`config.mk`:
```
export PLATFORM = asap7
export DESIGN_NAME = urna_apuracao
export DESIGN_NICKNAME = d
export VERILOG_FILES = /design/src/rtl/urna_pkg.sv /design/src/rtl/bin2bcd_seq.sv /design/src/rtl/urna_apuracao.sv
export SDC_FILE = /design/constraint.sdc
export NUM_CORES = 1
export LEC_CHECK = 0
export BUFFER_PORTS_ARGS = -buffer_cell BUFx2_ASAP7_75t_R
export CAP_MARGIN = 20
export CORE_MARGIN = 1.2
export CORE_UTILIZATION = 58
export CORNER = TC
export CTS_BUF_LIST = BUFx4_ASAP7_75t_R
export CTS_CLUSTER_DIAMETER = 8
export DETAILED_ROUTE_END_ITERATION = 8
export MAX_ROUTING_LAYER = M5
export PLACE_DENSITY = 0.82
export SLEW_MARGIN = 25
export SYNTH_ARGS = -nofsm -noshare
export SYNTH_HDL_FRONTEND = slang
export SYNTH_SLANG_ARGS = --single-unit
```
`constraint.sdc`:
```
# times in ps, capacitances in fF
create_clock -name Clock -period 479 [get_ports Clock]
set_input_delay 71.85 -clock Clock [delete_from_list [all_inputs] [get_ports Clock]]
set_output_delay 71.85 -clock Clock [all_outputs]
set_load 3 [all_outputs]
```
`src/rtl/urna_pkg.sv`:
```
// Shared types and constants for the ballot-box results tally.
// Winner codes follow candidate numbering; code 0 means no candidate received votes.
package urna_pkg;

  localparam int NUM_CAND   = 4;
  localparam int BCD_DIGITS = 3;

  typedef enum logic [2:0] {
    IDLE,
    SCAN,
    LOAD,
    CONV,
    DONE
  } state_t;

  localparam logic [2:0] WIN_NONE = 3'd0;
  localparam logic [2:0] WIN_C1   = 3'd1;
  localparam logic [2:0] WIN_C2   = 3'd2;
  localparam logic [2:0] WIN_C3   = 3'd3;
  localparam logic [2:0] WIN_C4   = 3'd4;

  function automatic logic [2:0] win_code(input logic [1:0] idx);
    logic [2:0] code;
    code = WIN_C1;
    case (idx)
      2'd0: code = WIN_C1;
      2'd1: code = WIN_C2;
      2'd2: code = WIN_C3;
      2'd3: code = WIN_C4;
      default: code = WIN_NONE;
    endcase
    return code;
  endfunction

endpackage

```
`src/rtl/bin2bcd_seq.sv`:
```
// Sequential double-dabble converter: one shift per clock after a start pulse.
// Narrow inputs are left-aligned so the conversion always takes at least 8 shifts.
module bin2bcd_seq
  import urna_pkg::*;
#(
  parameter int CNT_W = 8
) (
  input  logic             clk,
  input  logic             rst,
  input  logic             start,
  input  logic [CNT_W-1:0] bin,
  output logic             done,
  output logic [11:0]      bcd
);

  localparam int SHIFTS = (CNT_W > 8) ? CNT_W : 8;
  localparam int BW     = 4 * BCD_DIGITS;
  localparam int SW     = BW + SHIFTS;

  logic [SW-1:0]     sr;
  logic [SW-1:0]     adj;
  logic [SHIFTS-1:0] aligned;
  logic [3:0]        bitcnt;
  logic              active;

  always_comb begin
    aligned = SHIFTS'(bin) << (SHIFTS - CNT_W);
    adj = sr;
    for (int d = 0; d < BCD_DIGITS; d++) begin
      if (sr[SHIFTS + 4*d +: 4] >= 4'd5)
        adj[SHIFTS + 4*d +: 4] = sr[SHIFTS + 4*d +: 4] + 4'd3;
    end
    done = active && (bitcnt == 4'(SHIFTS - 1));
    // digits as they will stand after the shift pending this cycle
    bcd = BW'(adj >> (SHIFTS - 1));
  end

  always_ff @(posedge clk or posedge rst) begin
    if (rst) begin
      sr     <= '0;
      bitcnt <= '0;
      active <= 1'b0;
    end else if (start) begin
      sr     <= {{BW{1'b0}}, aligned};
      bitcnt <= '0;
      active <= 1'b1;
    end else if (active) begin
      sr     <= adj << 1;
      bitcnt <= bitcnt + 4'd1;
      if (done) active <= 1'b0;
    end
  end

endmodule

```
`src/rtl/urna_apuracao.sv`:
```
// Election results tally: snapshots the vote counters on a Finish rise, finds winner/tie,
// sums the total and converts the winning count to BCD for the display stage.
//
// state | meaning
// IDLE  | waiting for a Finish rise
// SCAN  | comparing/summing candidates 1..4, one per cycle
// LOAD  | loading the winning count into the BCD converter
// CONV  | double-dabble shifting
// DONE  | results published; behaves as IDLE for the next rise
module urna_apuracao
  import urna_pkg::*;
#(
  parameter int CNT_W = 8
) (
  input  logic             Clock,
  input  logic             Reset,
  input  logic             Finish,
  input  logic [CNT_W-1:0] C1,
  input  logic [CNT_W-1:0] C2,
  input  logic [CNT_W-1:0] C3,
  input  logic [CNT_W-1:0] C4,
  input  logic [CNT_W-1:0] Nulo,
  output logic             Busy,
  output logic             Done,
  output logic [2:0]       Winner,
  output logic             Tie,
  output logic [11:0]      WinnerBCD,
  output logic [CNT_W+2:0] Total
);

  localparam int TW = CNT_W + 3;

  state_t           state, state_nxt;
  logic             finish_q;
  logic             rise;
  logic             start;
  logic [CNT_W-1:0] snap [NUM_CAND];
  logic [1:0]       idx;
  logic [2:0]       best;
  logic [CNT_W-1:0] bestval;
  logic             tie_r;
  logic [CNT_W-1:0] cur;
  logic             cvt_done;
  logic [11:0]      cvt_bcd;

  assign rise  = Finish && !finish_q;
  assign start = ((state == IDLE) || (state == DONE)) && rise;
  assign cur   = snap[idx];

  always_ff @(posedge Clock or posedge Reset) begin
    if (Reset) state <= IDLE;
    else       state <= state_nxt;
  end

  always_comb begin
    state_nxt = state;
    case (state)
      IDLE, DONE: state_nxt = rise ? SCAN : IDLE;
      SCAN:       if (idx == 2'(NUM_CAND - 1)) state_nxt = LOAD;
      LOAD:       state_nxt = CONV;
      CONV:       if (cvt_done) state_nxt = DONE;
      default:    state_nxt = IDLE;
    endcase
  end

  always_ff @(posedge Clock or posedge Reset) begin
    if (Reset) begin
      finish_q  <= 1'b0;
      for (int i = 0; i < NUM_CAND; i++) snap[i] <= '0;
      idx       <= '0;
      best      <= WIN_NONE;
      bestval   <= '0;
      tie_r     <= 1'b0;
      Total     <= '0;
      Busy      <= 1'b0;
      Done      <= 1'b0;
      Winner    <= WIN_NONE;
      Tie       <= 1'b0;
      WinnerBCD <= '0;
    end else begin
      finish_q <= Finish;
      if (start) begin
        snap[0] <= C1;
        snap[1] <= C2;
        snap[2] <= C3;
        snap[3] <= C4;
        idx     <= '0;
        best    <= WIN_NONE;
        bestval <= '0;
        tie_r   <= 1'b0;
        Total   <= TW'(Nulo);
        Done    <= 1'b0;
        Busy    <= 1'b1;
      end else if (state == SCAN) begin
        // strict > keeps the lowest index when counts are equal
        if (cur > bestval) begin
          best    <= win_code(idx);
          bestval <= cur;
          tie_r   <= 1'b0;
        end else if ((cur == bestval) && (bestval != '0)) begin
          tie_r <= 1'b1;
        end
        Total <= Total + TW'(cur);
        idx   <= idx + 2'd1;
      end else if ((state == CONV) && cvt_done) begin
        Winner    <= best;
        Tie       <= tie_r;
        WinnerBCD <= cvt_bcd;
        Busy      <= 1'b0;
        Done      <= 1'b1;
      end
    end
  end

  bin2bcd_seq #(.CNT_W(CNT_W)) u_bcd (
    .clk   (Clock),
    .rst   (Reset),
    .start (state == LOAD),
    .bin   (bestval),
    .done  (cvt_done),
    .bcd   (cvt_bcd)
  );

endmodule

```
`asap7_excerpts/config.mk`:
```
# Excerpt of asap7/config.mk
# A value set with ?= is a default, which the design's own settings replace.
export DONT_USE_CELLS          = *x1p*_ASAP7* *xp*_ASAP7*
export DONT_USE_CELLS          += SDF* ICG*
export IO_PLACER_H             ?= M4
export IO_PLACER_V             ?= M5
export MIN_ROUTING_LAYER       ?= M2
export MIN_CLK_ROUTING_LAYER   ?= M4
export MAX_ROUTING_LAYER       ?= M7
```
`asap7_excerpts/tech.lef`:
```
# Excerpt of asap7/lef/asap7_tech_1x_201209.lef
LAYER M1
  TYPE ROUTING ;
  DIRECTION VERTICAL ;
  PITCH 0.036 ;
  WIDTH 0.018 ;
END M1
LAYER M2
  TYPE ROUTING ;
  DIRECTION HORIZONTAL ;
  WIDTH 0.018 ;
  PITCH 0.045 0.036 ;
END M2
LAYER M3
  TYPE ROUTING ;
  DIRECTION VERTICAL ;
  PITCH 0.036 ;
  WIDTH 0.018 ;
END M3
LAYER M4
  TYPE ROUTING ;
  DIRECTION HORIZONTAL ;
  PITCH 0.048 ;
  WIDTH 0.024 ;
END M4
LAYER M5
  TYPE ROUTING ;
  DIRECTION VERTICAL ;
  PITCH 0.048 ;
  WIDTH 0.024 ;
END M5
LAYER M6
  TYPE ROUTING ;
  DIRECTION HORIZONTAL ;
  PITCH 0.064 ;
  WIDTH 0.032 ;
END M6
LAYER M7
  TYPE ROUTING ;
  DIRECTION VERTICAL ;
  PITCH 0.064 ;
  WIDTH 0.032 ;
  TYPE ROUTING ;
  DIRECTION VERTICAL ;
END M7
# Excerpt of asap7/lef/asap7sc7p5t_28_R_1x_220121a.lef
SITE asap7sc7p5t
  CLASS CORE ;
  SIZE 0.054 BY 0.270 ;
END asap7sc7p5t
```
`asap7_excerpts/setRC.tcl`:
```
# Excerpt of asap7/setRC.tcl
# kohm/um and fF/um, for estimates until the routed wires are extracted.
set_layer_rc -layer M2 -resistance 4.62311E-02 -capacitance 1.84542E-01
set_layer_rc -layer M3 -resistance 3.63251E-02 -capacitance 1.53955E-01
set_layer_rc -layer M4 -resistance 2.03083E-02 -capacitance 1.89434E-01
set_layer_rc -layer M5 -resistance 1.93005E-02 -capacitance 1.71593E-01
set_layer_rc -layer M6 -resistance 1.18619E-02 -capacitance 1.76146E-01
set_layer_rc -layer M7 -resistance 1.25311E-02 -capacitance 1.47030E-01
set_wire_rc -signal -resistance 3.23151E-02 -capacitance 1.73323E-01
set_wire_rc -clock -resistance 5.13971E-02 -capacitance 1.44549E-01
```
`asap7_excerpts/cells.lib`:
```
/* Parts of the Liberty data used for synthesis and timing (excerpt, values as in the source). It
   holds, for a selection of cell families, the type with the most total area after synthesis (run
   1). It also covers part of the worst setup path after layout (run 1). Some of that path's arcs
   have their delay table, with only the index points near the path's slews and loads. Where several
   tables fit an arc's edges, the slowest sets its delay; tables that set no delay on this path are
   left out. Units and nominal conditions, the same in each file, are given once. Other cells,
   attributes and tables are omitted. */
/* asap7/lib/NLDM/asap7sc7p5t_INVBUF_RVT_TT_nldm_220122.lib.gz */
library (asap7sc7p5t_INVBUF_RVT_TT_nldm_211120) {
  delay_model : table_lookup;
  capacitive_load_unit (1,ff);
  leakage_power_unit : "1pW";
  time_unit : "1ps";
  voltage_unit : "1V";
  input_threshold_pct_fall : 50;
  input_threshold_pct_rise : 50;
  nom_temperature : 25;
  nom_voltage : 0.7;
  output_threshold_pct_fall : 50;
  output_threshold_pct_rise : 50;
  slew_lower_threshold_pct_fall : 10;
  slew_lower_threshold_pct_rise : 10;
  slew_upper_threshold_pct_fall : 90;
  slew_upper_threshold_pct_rise : 90;
  operating_conditions (PVT_0P7V_25C) {
    process : 1;
    temperature : 25;
    voltage : 0.7;
  }
  lu_table_template (delay_template_7x7_x1) {
    variable_1 : input_net_transition;
    variable_2 : total_output_net_capacitance;
  }
  cell (BUFx6f_ASAP7_75t_R) {
    area : 0.1458;
    pin (Y) {
      direction : output;
      function : "A";
      timing () {
        related_pin : "A";
        timing_sense : positive_unate;
        timing_type : combinational;
        cell_rise (delay_template_7x7_x1) {
          index_1 ("40, 80, 160, 320");
          index_2 ("5.76, 11.52, 23.04");
          values ( \
            "27.1907, 31.4782, 39.4574", \
            "34.1041, 38.4662, 46.4557", \
            "43.3018, 47.886, 55.9021", \
            "55.0676, 60.1395, 68.4044" \
          );
        }
      }
    }
    pin (A) {
      direction : input;
      capacitance : 1.20287;
      rise_capacitance : 1.20169;
      fall_capacitance : 1.20287;
    }
  }
}
/* asap7/lib/NLDM/asap7sc7p5t_OA_RVT_TT_nldm_211120.lib.gz */
library (asap7sc7p5t_OA_RVT_TT_nldm_211120) {
  lu_table_template (delay_template_7x7_x1) {
    variable_1 : input_net_transition;
    variable_2 : total_output_net_capacitance;
  }
  cell (OA21x2_ASAP7_75t_R) {
    area : 0.10206;
    leakage_power () {
      value : 177.822;
    }
    pin (Y) {
      direction : output;
      function : "(A1 * B) + (A2 * B)";
    }
    pin (A1) {
      direction : input;
      capacitance : 0.554684;
      rise_capacitance : 0.547145;
      fall_capacitance : 0.554684;
    }
    pin (A2) {
      direction : input;
      capacitance : 0.584891;
      rise_capacitance : 0.583924;
      fall_capacitance : 0.584891;
    }
    pin (B) {
      direction : input;
      capacitance : 0.572654;
      rise_capacitance : 0.572654;
      fall_capacitance : 0.565111;
    }
  }
  cell (OA31x2_ASAP7_75t_R) {
    area : 0.2187;
    pin (Y) {
      direction : output;
      function : "(A1 * B1) + (A2 * B1) + (A3 * B1)";
      timing () {
        related_pin : "A1";
        timing_sense : positive_unate;
        timing_type : combinational;
        cell_fall (delay_template_7x7_x1) {
          index_1 ("10, 20, 40");
          index_2 ("2.88, 5.76, 11.52");
          values ( \
            "29.086, 34.9003, 45.0631", \
            "31.1064, 36.925, 47.0747", \
            "34.6143, 40.5033, 50.7221" \
          );
        }
      }
    }
    pin (A1) {
      direction : input;
      capacitance : 0.881756;
      rise_capacitance : 0.865563;
      fall_capacitance : 0.881756;
    }
    pin (A2) {
      direction : input;
      capacitance : 0.886317;
      rise_capacitance : 0.871746;
      fall_capacitance : 0.886317;
    }
    pin (A3) {
      direction : input;
      capacitance : 1.06364;
      rise_capacitance : 1.06364;
      fall_capacitance : 1.06217;
    }
    pin (B1) {
      direction : input;
      capacitance : 0.5018;
      rise_capacitance : 0.5018;
      fall_capacitance : 0.494049;
    }
  }
}
/* asap7/lib/NLDM/asap7sc7p5t_SEQ_RVT_TT_nldm_220123.lib */
library (asap7sc7p5t_SEQ_RVT_TT_nldm_220123) {
  cell (DFFASRHQNx1_ASAP7_75t_R) {
    area : 0.37908;
    leakage_power () {
      value : 288.555;
    }
    pin (QN) {
      direction : output;
      function : "IQN";
    }
    pin (CLK) {
      direction : input;
      capacitance : 0.462899;
      rise_capacitance : 0.462899;
      fall_capacitance : 0.461096;
    }
    pin (D) {
      direction : input;
      capacitance : 0.561679;
      rise_capacitance : 0.561679;
      fall_capacitance : 0.558755;
    }
    pin (RESETN) {
      direction : input;
      capacitance : 0.73979;
      rise_capacitance : 0.73979;
      fall_capacitance : 0.737324;
    }
    pin (SETN) {
      direction : input;
      capacitance : 1.07945;
      rise_capacitance : 1.07724;
      fall_capacitance : 1.07945;
    }
    ff (IQN,IQNN) {
      clear : "!SETN";
      clocked_on : "CLK";
      next_state : "!D";
      preset : "!RESETN";
    }
  }
}
/* asap7/lib/NLDM/asap7sc7p5t_SIMPLE_RVT_TT_nldm_211120.lib.gz */
library (asap7sc7p5t_SIMPLE_RVT_TT_nldm_211120) {
  lu_table_template (delay_template_7x7_x1) {
    variable_1 : input_net_transition;
    variable_2 : total_output_net_capacitance;
  }
  cell (NAND2x1_ASAP7_75t_R) {
    area : 0.08748;
    leakage_power () {
      value : 91.2355;
    }
    pin (Y) {
      direction : output;
      function : "(!A) + (!B)";
      timing () {
        related_pin : "B";
        timing_sense : negative_unate;
        timing_type : combinational;
        cell_rise (delay_template_7x7_x1) {
          index_1 ("40, 80");
          index_2 ("5.76, 11.52");
          values ( \
            "41.8162, 64.6018", \
            "55.8825, 79.3889" \
          );
        }
      }
    }
    pin (A) {
      direction : input;
      capacitance : 0.990183;
      rise_capacitance : 0.990183;
      fall_capacitance : 0.953971;
    }
    pin (B) {
      direction : input;
      capacitance : 0.990331;
      rise_capacitance : 0.988843;
      fall_capacitance : 0.990331;
    }
  }
  cell (NOR2x2_ASAP7_75t_R) {
    area : 0.1458;
    pin (Y) {
      direction : output;
      function : "(!A * !B)";
      timing () {
        related_pin : "A";
        timing_sense : negative_unate;
        timing_type : combinational;
        cell_rise (delay_template_7x7_x1) {
          index_1 ("10, 20");
          index_2 ("5.76, 11.52");
          values ( \
            "19.5567, 30.8409", \
            "22.3175, 33.6461" \
          );
        }
      }
    }
    pin (A) {
      direction : input;
      capacitance : 1.93079;
      rise_capacitance : 1.86264;
      fall_capacitance : 1.93079;
    }
    pin (B) {
      direction : input;
      capacitance : 2.05083;
      rise_capacitance : 2.05083;
      fall_capacitance : 2.04352;
    }
  }
  cell (XNOR2x2_ASAP7_75t_R) {
    area : 0.16038;
    pin (Y) {
      direction : output;
      function : "(A * B) + (!A * !B)";
      timing () {
        related_pin : "B";
        timing_sense : negative_unate;
        timing_type : combinational;
        when : "!A";
        cell_fall (delay_template_7x7_x1) {
          index_1 ("40, 80");
          index_2 ("1.44, 2.88, 5.76");
          values ( \
            "42.1618, 45.8018, 51.7357", \
            "47.7911, 51.4048, 57.3205" \
          );
        }
      }
    }
    pin (A) {
      direction : input;
      capacitance : 0.972655;
      rise_capacitance : 0.968393;
      fall_capacitance : 0.972655;
    }
    pin (B) {
      direction : input;
      capacitance : 0.940348;
      rise_capacitance : 0.940348;
      fall_capacitance : 0.83577;
    }
  }
}
```
# Cells and area after synthesis (run 1), for the excerpt's cell types
# lib_cell n area_um2
set synth_cell_usage {}
lappend synth_cell_usage {DFFASRHQNx1 104 39.424}
lappend synth_cell_usage {OA21x2 59 6.022}
lappend synth_cell_usage {NAND2x1 66 5.774}
lappend synth_cell_usage {XNOR2x2 19 3.047}
lappend synth_cell_usage {BUFx6f 5 0.729}
lappend synth_cell_usage {OA31x2 1 0.219}
lappend synth_cell_usage {NOR2x2 1 0.146}
lappend synth_cell_usage {{other types (38)} 361 32.878}
lappend synth_cell_usage {total 616 88.238}

# Worst setup path after layout (run 1), arc by arc
# Extracted parasitics: loads include the wires, and delays are computed at the effective capacitance, not at the whole load.
dict set report layout_launch {
  kind {register to register}
  launch_clock_arrival_ps 65.6
}
# lib_cell arc edges input_wire_delay_ps input_slew_ps fanout output_load_fF arc_delay_ps t_out_ps
set layout_arcs {}
lappend layout_arcs {DFFASRHQNx1 {CLK -> QN} {rise -> rise} 0.0 27.8 11 10.13 104.5 170.1}
lappend layout_arcs {BUFx6f {A -> Y} {rise -> rise} 0.4 103.9 22 18.24 44.3 214.8}
lappend layout_arcs {NAND2x1 {B -> Y} {rise -> fall} 3.8 37.1 1 0.57 11.7 230.3}
lappend layout_arcs {OA211x2 {B -> Y} {fall -> fall} 0.1 13.1 1 1.97 39.3 269.7}
lappend layout_arcs {NOR2x2 {A -> Y} {fall -> rise} 0.1 17.4 8 7.72 24.7 294.5}
lappend layout_arcs {XNOR2x2 {B -> Y} {rise -> fall} 0.9 40.6 1 0.59 40.1 335.5}
lappend layout_arcs {OR5x1 {C -> Y} {fall -> fall} 0.0 9.4 2 1.54 49.0 384.5}
lappend layout_arcs {OA31x2 {A1 -> Y} {fall -> fall} 0.1 22.4 13 9.32 43.2 427.9}
lappend layout_arcs {NAND2x1 {B -> Y} {fall -> rise} 0.7 44.0 11 8.42 53.2 481.8}
lappend layout_arcs {AO21x2 {A1 -> Y} {rise -> rise} 1.3 85.4 1 0.61 31.5 514.6}
dict set report layout_capture {
  arrival_time_ps 514.6
  required_time_ps 529.0
  slack_ps 14.4
}

==> out/summary.log, run 1 <==
INFO  logic_synthesis synth_top_cells_by_area=DFFASRHQNx1_ASAP7_75t_R 45%, OA21x2_ASAP7_75t_R 6.8%, NAND2x1_ASAP7_75t_R 6.5%, AO21x1_ASAP7_75t_R 4.1%, XNOR2x2_ASAP7_75t_R 3.5%
INFO  global_route   grt_pass1_vias=5,715
INFO  logic_synthesis synthesis.area_per_instance=0.143um2
INFO  sta            fin_setup_tns=0ps
INFO  die            dieHeight=14.7um
INFO  final_layout   post-route-cell-area=100um2
INFO  logic_synthesis synth_warnings=1
INFO  global_route   global_route.overflow_total=0
INFO  final_layout   share_of_post_route_cells_with_drive_strength_above_1=37.3%
INFO  sta            timing.max_slew.rel_slack=30.7%
INFO  drt            route.vias.total=5,973
INFO  place          gpl.final_weighted_congestion=0.672
INFO  sta            timing.final.max_slew_violations=0
INFO  drt            wl_m4=124um
INFO  run_status     outcome=finished, final reports clean
INFO  place          placement.io_buffers=71
INFO  cts            sink_count=104
INFO  die            floorplan.io_pins=72
INFO  power_and_ir_drop power.share.switching=40.4%
INFO  power_and_ir_drop combinationalPowerShare=62.4%
INFO  cts            clock-root-buffer=BUFx4_ASAP7_75t_R
INFO  cts            htreeDepth=3
INFO  die            dieArea=217um2
INFO  sta            hold_viol_final=0
INFO  job            max-cap-violations=0
INFO  logic_synthesis ys.flop_type=DFFASRHQNx1_ASAP7_75t_R
INFO  cts            cts_buffer_depth=2
INFO  power_and_ir_drop power_frac_clock=7.2%
INFO  drt            drt_drc_violations_left=0
INFO  worst_setup_path worst-r2r-setup-slack=14ps
INFO  power_and_ir_drop sequentialPowerShare=30.4%
INFO  power_and_ir_drop vdd.ir_drop.worst=0.00437V
INFO  sta            max_clk_rate=2150MHz
INFO  logic_synthesis netlist_instances=616
INFO  drt            route.layer.m2.wl=594um
INFO  logic_synthesis ys_types=45
INFO  power_and_ir_drop cellPowerDensity=17,400nW/um2
INFO  final_layout   final-instance-count-excl-fill=872
INFO  sta            unrepaired_setup_endpoints_after_global_routing=false
INFO  hold_path      type_of_the_worst_min_delay_path=input pin to register
INFO  cts            clkTransAtPathRegs=29ps
INFO  global_route   pin_count_of_the_biggest_net_entering_global_routing=62
INFO  final_layout   finalNetCount=821
INFO  logic_synthesis synth.top_cell.area_share=44.7%
INFO  drt            drt_iter0_markers=147
INFO  worst_setup_path setup.worst_path.class=register to register
INFO  final_layout   syn2layout_area_growth=13.5%
INFO  worst_setup_path crit_fanout=22
INFO  cts            hold_buffers=0
INFO  drt            drt-wirelength-per-cell=1.82um
INFO  global_route   grt_first_pass_wirelength=2.62mm
INFO  worst_setup_path critPathLaunchType=register
INFO  die            rows=45
INFO  global_route   gr-usage-all-layers=12.0%
INFO  drt            routed-wl-m3=821um
INFO  place          place.detailed.instances=855
INFO  die            start_util=59.2%
INFO  logic_synthesis register_area_share_after_synthesis=44.7%
INFO  logic_synthesis netlist_area=88.2um2
INFO  cts            clock_latency=66ps
INFO  drt            wirelength=1.59mm
INFO  worst_setup_path data_arrival_time_of_the_critical_path=515ps
INFO  drt            vias_per_cell=6.85
INFO  sta            setup_violations=0
INFO  die            dieWidth=14.7um
INFO  sta            period_needed=465ps
INFO  worst_setup_path cp-end-kind=register
INFO  die            core_area=149um2
INFO  power_and_ir_drop p_int=1.04mW
INFO  logic_synthesis yosysTopAreaCell=DFFASRHQNx1_ASAP7_75t_R
INFO  worst_setup_path required=529ps
INFO  power_and_ir_drop static_power_due_to_leakage=65.7nW
INFO  cts            post_cts.resized_instances=0
INFO  sta            final.period_utilization=97.0%
INFO  drt            drt.antenna.violating_nets=0
INFO  sta            maximum_clock_skew_at_final_layout=4.89ps
INFO  cts            post-cts-setup-buffer-count=0
INFO  sta            worstMarginPinSlew=222ps
INFO  cts            tritoncts.num_buffers=9
INFO  power_and_ir_drop net-switching-power=0.705mW
INFO  final_layout   utilization=67.3%
INFO  place          dpl.hpwl=1.18mm
INFO  cts            cts_tree=done
INFO  drt            detailedRoute.firstPassIterationCount=4
INFO  place          placed_cell_area=98.7um2
INFO  final_layout   insertedDiodeCount=0
INFO  logic_synthesis share_of_synthesized_flip_flops_with_an_asynchronous_set_or_reset=100%
INFO  logic_synthesis yosys_register_bits=104
## registers in the layout, summed over array words and instances, names as in the netlist, 2 cells and up
register and cells:
u_bcd.sr 20, best 3, idx 2, Total 11
Winner 3, state 3, bestval 8, snap 32
u_bcd.bitcnt 4, WinnerBCD 12
## synthesized netlist by cell type, types with 2 or more instances
cell / instances
DFFASRHQNx1_ASAP7_75t_R: 104
INVx1_ASAP7_75t_R: 67
NAND2x1_ASAP7_75t_R: 66
OA21x2_ASAP7_75t_R: 59
AO21x1_ASAP7_75t_R: 41
AND2x2_ASAP7_75t_R: 30
OR2x2_ASAP7_75t_R: 29
BUFx2_ASAP7_75t_R: 28
OA211x2_ASAP7_75t_R: 25
AND3x1_ASAP7_75t_R: 22
OR3x1_ASAP7_75t_R: 19
XNOR2x2_ASAP7_75t_R: 19
AOI21x1_ASAP7_75t_R: 13
NOR2x1_ASAP7_75t_R: 13
OAI21x1_ASAP7_75t_R: 9
AO21x2_ASAP7_75t_R: 8
AO22x1_ASAP7_75t_R: 6
XOR2x2_ASAP7_75t_R: 6
BUFx6f_ASAP7_75t_R: 5
AO211x2_ASAP7_75t_R: 4
AO32x1_ASAP7_75t_R: 4
OAI22x1_ASAP7_75t_R: 4
AND4x1_ASAP7_75t_R: 3
MAJx2_ASAP7_75t_R: 3
AND5x1_ASAP7_75t_R: 2
AO221x1_ASAP7_75t_R: 2
BUFx3_ASAP7_75t_R: 2
INVx2_ASAP7_75t_R: 2
NAND3x1_ASAP7_75t_R: 2
OR4x1_ASAP7_75t_R: 2
OR5x1_ASAP7_75t_R: 2
XNOR2x1_ASAP7_75t_R: 2
## through the flow
stage	hold slack [ps]	power [mW]	setup WS (ps)
finish	21.2	1.75	14.4
detailed placement	58.5	1.62	23.9
global route	16.5	1.81	4.14
global placement	57.9	1.60	31.0
floorplan	56.0	1.52	36.9
CTS	0.724	1.75	17.9
## cell type report
cell class / instances / area (um2)
repair buffers: 82 / 6.30
tie cells: 104 / 4.55
clock buffers: 11 / 1.12
well taps: 90 / 2.62
flip-flops and latches: 104 / 39.4
clock inverters: 5 / 0.306
inverters: 69 / 3.08
fillers: 795 / 48.8
multi-input cells: 407 / 42.8
## power by group through the flow
stage                     logic (mW)  clock network [mW]  registers, mW
final                           1.09               0.125          0.532
after CTS                       1.09               0.127          0.531
after global routing            1.14               0.134          0.540
after detailed placement        1.08                   0          0.539
after floorplan                 1.01                   0          0.513
after global placement          1.07                   0          0.536
## layer usage
metal / vias up / GRT usage [%] / share of wire (%)
M1: 2274 / - / -
M2: 3308 / 20.8 / 37
M3: 340 / 19.3 / 52
M4: 51 / 2.03 / 7.8
M5: 0 / 2.91 / 3.0
M6: 0 / - / 0
M7: - / - / 0
## cells by family (layout without fill, tap and decap cells)
| kind of cell | count (synthesis) | in the layout | share of synthesized area [%] |
|---|---|---|---|
| other | 1 | 104 | 0.0496 |
| adders and majority gates | 4 | 4 | 0.677 |
| xor gates and xnor gates | 27 | 27 | 4.94 |
| DFF | 104 | 104 | 44.7 |
| and+or+nand+nor | 194 | 194 | 19.9 |
| AOI/OAI and AO/OA | 182 | 182 | 23.0 |
| buffers and inverters | 104 | 167 | 6.79 |
## worst max-delay path, stage by stage, from the launching register on
cell	delay, ps
DFFASRHQNx1_ASAP7_75t_R	104
BUFx6f_ASAP7_75t_R	44
NAND2x1_ASAP7_75t_R	12
OA211x2_ASAP7_75t_R	39
NOR2x2_ASAP7_75t_R	25
XNOR2x2_ASAP7_75t_R	40
OR5x1_ASAP7_75t_R	49
OA31x2_ASAP7_75t_R	43
NAND2x1_ASAP7_75t_R	53
AO21x2_ASAP7_75t_R	32
## layout by cell type, fill, tap and decap left out, types with 6 or more instances in the layout
cell / netlist / final
XNOR2x2_ASAP7_75t_R: 19 / 19
NAND2x1_ASAP7_75t_R: 66 / 66
AO21x2_ASAP7_75t_R: 8 / 8
AO22x1_ASAP7_75t_R: 6 / 6
AOI21x1_ASAP7_75t_R: 13 / 13
BUFx4_ASAP7_75t_R: 0 / 11
AO21x1_ASAP7_75t_R: 41 / 41
NOR2x1_ASAP7_75t_R: 13 / 13
OA21x2_ASAP7_75t_R: 59 / 59
OAI21x1_ASAP7_75t_R: 9 / 9
TIEHIx1_ASAP7_75t_R: 1 / 104
INVx1_ASAP7_75t_R: 67 / 66
OR3x1_ASAP7_75t_R: 19 / 19
AND2x2_ASAP7_75t_R: 30 / 30
AND3x1_ASAP7_75t_R: 22 / 22
DFFASRHQNx1_ASAP7_75t_R: 104 / 104
OA211x2_ASAP7_75t_R: 25 / 25
XOR2x2_ASAP7_75t_R: 6 / 6
BUFx2_ASAP7_75t_R: 28 / 72
INVx2_ASAP7_75t_R: 2 / 6
BUFx3_ASAP7_75t_R: 2 / 8
OR2x2_ASAP7_75t_R: 29 / 29
## worst paths after layout
kind                                           from                       end  cells after the start
min reg2reg                WinnerBCD[9]$_DFFE_PP0P_  WinnerBCD[9]$_DFFE_PP0P_                      1
max                              idx[1]$_DFFE_PP0P_    bestval[5]$_DFFE_PP0P_                      9
max in group asynchronous                     Reset  WinnerBCD[3]$_DFFE_PP0P_                      3
min                                          Finish        finish_q$_DFF_PP0_                      2
max reg2reg                      idx[1]$_DFFE_PP0P_    bestval[5]$_DFFE_PP0P_                      9
min in group asynchronous                     Reset      snap[17]$_DFFE_PP0P_                      2
No activity file was read; power rests on OpenSTA's default activity.
==> run 2, diff against run 1 <==
--- a/config.mk
+++ b/config.mk
@@ -13,8 +13,7 @@
 export CTS_BUF_LIST = BUFx4_ASAP7_75t_R
 export CTS_CLUSTER_DIAMETER = 8
 export DETAILED_ROUTE_END_ITERATION = 8
-export MAX_ROUTING_LAYER = M5
-export PLACE_DENSITY = 0.82
+export PLACE_DENSITY = 0.92
 export SLEW_MARGIN = 25
 export SYNTH_ARGS = -nofsm -noshare
 export SYNTH_HDL_FRONTEND = slang
==> constraint.sdc (replaced) <==
# times in ps, capacitances in fF
create_clock -name Clock -period 440 [get_ports Clock]
set_input_delay 66 -clock Clock [delete_from_list [all_inputs] [get_ports Clock]]
set_output_delay 66 -clock Clock [all_outputs]
set_load 3 [all_outputs]
==> run 2 against run 1 <==
  * Sequential power is 8.1% higher
  * Global-route usage is 2.7 points lower
  * First-iteration DRC count is 40% higher
  * Critical path type unchanged
==> out/summary.log, run 2 (synthesized netlist as in run 1, its figures left out) <==
INFO  global_route   pin_count_of_the_biggest_net_entering_global_routing=67 [+8.1%]
INFO  cts            clock_latency=70ps [+3 ps]
INFO  job            max-cap-violations=0 [unchanged]
INFO  sta            unrepaired_setup_endpoints_after_global_routing=false
INFO  final_layout   finalNetCount=832 [+1.3%]
INFO  worst_setup_path cp-end-kind=register
INFO  drt            drt-wirelength-per-cell=1.84um [+1.1%]
INFO  sta            maximum_clock_skew_at_final_layout=5.60ps [+0.706 ps]
INFO  power_and_ir_drop power_frac_clock=7.5% [+0.3 points]
INFO  worst_setup_path critPathLaunchType=register
INFO  global_route   gr-usage-all-layers=9.30% [-2.7 points]
INFO  drt            route.vias.total=6,139 [+2.8%]
INFO  cts            clock-root-buffer=BUFx4_ASAP7_75t_R
INFO  die            core_area=149um2 [unchanged]
INFO  power_and_ir_drop net-switching-power=0.797mW [+13%]
INFO  global_route   grt_use_m4=2.51% [+0.48 points]
INFO  global_route   global_route.overflow_total=0 [unchanged]
INFO  final_layout   share_of_post_route_cells_with_drive_strength_above_1=38.5% [+1.1 points]
INFO  global_route   grt_first_pass_wirelength=2.66mm [+1.5%]
INFO  die            start_util=59.2% [unchanged]
INFO  place          gpl.final_weighted_congestion=0.575 [-14%]
INFO  die            dieHeight=14.7um [unchanged]
INFO  worst_setup_path critPathMostFrequentCell=NAND2x1_ASAP7_75t_R
INFO  power_and_ir_drop static_power_due_to_leakage=67.2nW [+2.3%]
INFO  sta            timing.max_slew.rel_slack=37.3% [+6.7 points]
INFO  sta            hold_viol_final=0 [unchanged]
INFO  sta            worstMarginPinSlew=201ps [-21.3 ps]
INFO  cts            clkTransAtPathRegs=31ps [+3 ps]
INFO  worst_setup_path crit_chain=BUFx6f, NAND2x1, OA211x2, OR2x2, NAND2x1, FAx1, OA33x2, AO32x1, AO31x2, AO32x2, AOI211x1, OA21x2
INFO  cts            sink_count=104 [unchanged]
INFO  cts            cts_tree=done
INFO  final_layout   multi_input_area=42.8um2 [about the same]
INFO  sta            setup_violations=0 [unchanged]
INFO  global_route   groute.layer.m2.usage=19.5% [-1.2 points]
INFO  sta            fin_setup_tns=0ps [unchanged]
INFO  cts            htreeDepth=3 [unchanged]
INFO  run_status     outcome=finished, final reports clean
INFO  worst_setup_path setup.worst_path.class=register to register
INFO  final_layout   fillCellCount=694 [-13%]
INFO  sta            period_needed=429ps [-35.4 ps]
INFO  power_and_ir_drop combinationalPowerShare=63.0% [+0.6 points]
INFO  sta            timing.final.max_slew_violations=0 [unchanged]
INFO  drt            drt_iter0_markers=206 [+40%]
INFO  place          placement.io_buffers=71 [unchanged]
INFO  worst_setup_path cp.buffers_inverters=1 [unchanged]
INFO  drt            detailedRoute.firstPassIterationCount=4 [unchanged]
INFO  die            floorplan.io_pins=72 [unchanged]
INFO  power_and_ir_drop cellPowerDensity=19,200nW/um2 [+10%]
INFO  sta            final.period_utilization=97.5% [+0.55 points]
INFO  cts            tritoncts.num_buffers=9 [unchanged]
INFO  final_layout   reg_top3=snap (32), u_bcd.sr (20), WinnerBCD (12)
INFO  worst_setup_path cp_slowest_stage_delay=72ps [-32 ps]
INFO  power_and_ir_drop sequentialPowerShare=29.4% [-1.0 points]
INFO  worst_setup_path critical-path-top-delay-family=compound AO/OA/AOI/OAI gates
INFO  die            dieWidth=14.7um [unchanged]
INFO  die            dieArea=217um2 [unchanged]
INFO  worst_setup_path crit_fanout=7 [-68%]
INFO  power_and_ir_drop power.share.switching=40.8% [+0.45 points]
INFO  drt            drt_drc_violations_left=0 [unchanged]
INFO  global_route   m3_global_route_usage=20.4% [+1.0 points]
INFO  drt            drt.antenna.violating_nets=0 [unchanged]
INFO  drt            wirelength=1.63mm [+2.3%]
INFO  power_and_ir_drop post-layout-total-power=1.95mW [+12%]
INFO  final_layout   layout.area.seq=39.4um2 [unchanged]
INFO  final_layout   insertedDiodeCount=0 [unchanged]
INFO  final_layout   reg_with_most_ffs=snap
INFO  global_route   gr-max-usage-layer=M3
INFO  place          dpl.hpwl=1.19mm [+0.16%]
INFO  cts            cts_buffer_depth=2 [unchanged]
INFO  final_layout   syn2layout_area_growth=15.2%
INFO  power_and_ir_drop p_int=1.16mW [+11%]
INFO  final_layout   most_used_cells_in_the_layout_excluding_fill_and_tap_cells=104 x DFFASRHQNx1_ASAP7_75t_R, 104 x TIEHIx1_ASAP7_75t_R, 73 x BUFx2_ASAP7_75t_R
INFO  worst_setup_path required=492ps [-37 ps]
INFO  sta            max_clk_rate=2330MHz [+8.3%]
INFO  final_layout   largest_register_ffs=32 [unchanged]
INFO  die            rows=45 [unchanged]
INFO  worst_setup_path data_arrival_time_of_the_critical_path=481ps [-34 ps]
INFO  global_route   grt_pass1_vias=5,860 [+2.5%]
INFO  drt            vias_per_cell=6.95 [+1.5%]
INFO  power_and_ir_drop vdd.ir_drop.worst=0.00515V [+18%]
INFO  worst_setup_path crit_slowest_cell=DFFASRHQNx1_ASAP7_75t_R
INFO  hold_path      type_of_the_worst_min_delay_path=input pin to register
## run 2: final timing paths
check | from | to | slack [ps] | cells after the start
worst max-delay path | idx[1]$_DFFE_PP0P_ | Total[8]$_DFFE_PP0P_ | 11 | 12
worst min-delay path | Finish | finish_q$_DFF_PP0_ | 13 | 2
worst max register to register | idx[1]$_DFFE_PP0P_ | Total[8]$_DFFE_PP0P_ | 11 | 12
worst min register to register | WinnerBCD[1]$_DFFE_PP0P_ | WinnerBCD[1]$_DFFE_PP0P_ | 56 | 1
max in group asynchronous | Reset | WinnerBCD[0]$_DFFE_PP0P_ | 291 | 3
min in group asynchronous | Reset | Done$_DFFE_PP0P_ | 38 | 2
## run 2: routing by layer
metal / routed length (um) / up-vias / share of wire, %
M4: 175 / 57 / 11
M2: 531 / 3365 / 33
M7: 0 / - / 0
M1: - / 2295 / -
M6: 0 / 0 / 0
M3: 870 / 422 / 54
M5: 47 / 0 / 2.9
## run 2: area by class of cell
| cell class | instances | share of cell area, % |
|---|---|---|
| Multi-Input combinational cell | 407 | 42.1 |
| Sequential cell | 104 | 38.8 |
| Timing Repair Buffer | 93 | 7.07 |
| Tie cell | 104 | 4.47 |
| Inverter | 69 | 3.04 |
| Tap cell | 90 | 2.58 |
| Clock inverter | 7 | 1.06 |
| Clock buffer | 9 | 0.903 |
## run 2: repair_timing
item                                    CTS  global route
endpoints found under the setup margin    0             3
endpoints found under the hold margin     1             0
setup buffers                             0             5
hold buffers                              1             0
resized for setup                         0             2
## run 2: power by group through the flow
| stage | sequential, mW | combinational (mW) | clock (mW) |
|---|---|---|---|
| finish | 0.575 | 1.23 | 0.147 |
| global route | 0.583 | 1.28 | 0.157 |
| CTS | 0.574 | 1.20 | 0.148 |
| detailed placement | 0.583 | 1.20 | 0 |
| global placement | 0.578 | 1.17 | 0 |
| floorplan | 0.558 | 1.10 | 0 |
## run 2: per-stage QoR
stage                     cell area, um2  hold slack (ps)  util (%)  worst slack (ps)  std cells
final                                102             12.9      68.3              10.8        883
after global placement              99.1             57.8      66.5              13.3        860
after global routing                 102             9.22      68.3              1.28        883
after CTS                            101             11.8      67.9            0.0444        877
after floorplan                     92.8             55.6         -              2.42        719
after detailed placement            99.1             58.4      66.5              7.19        860
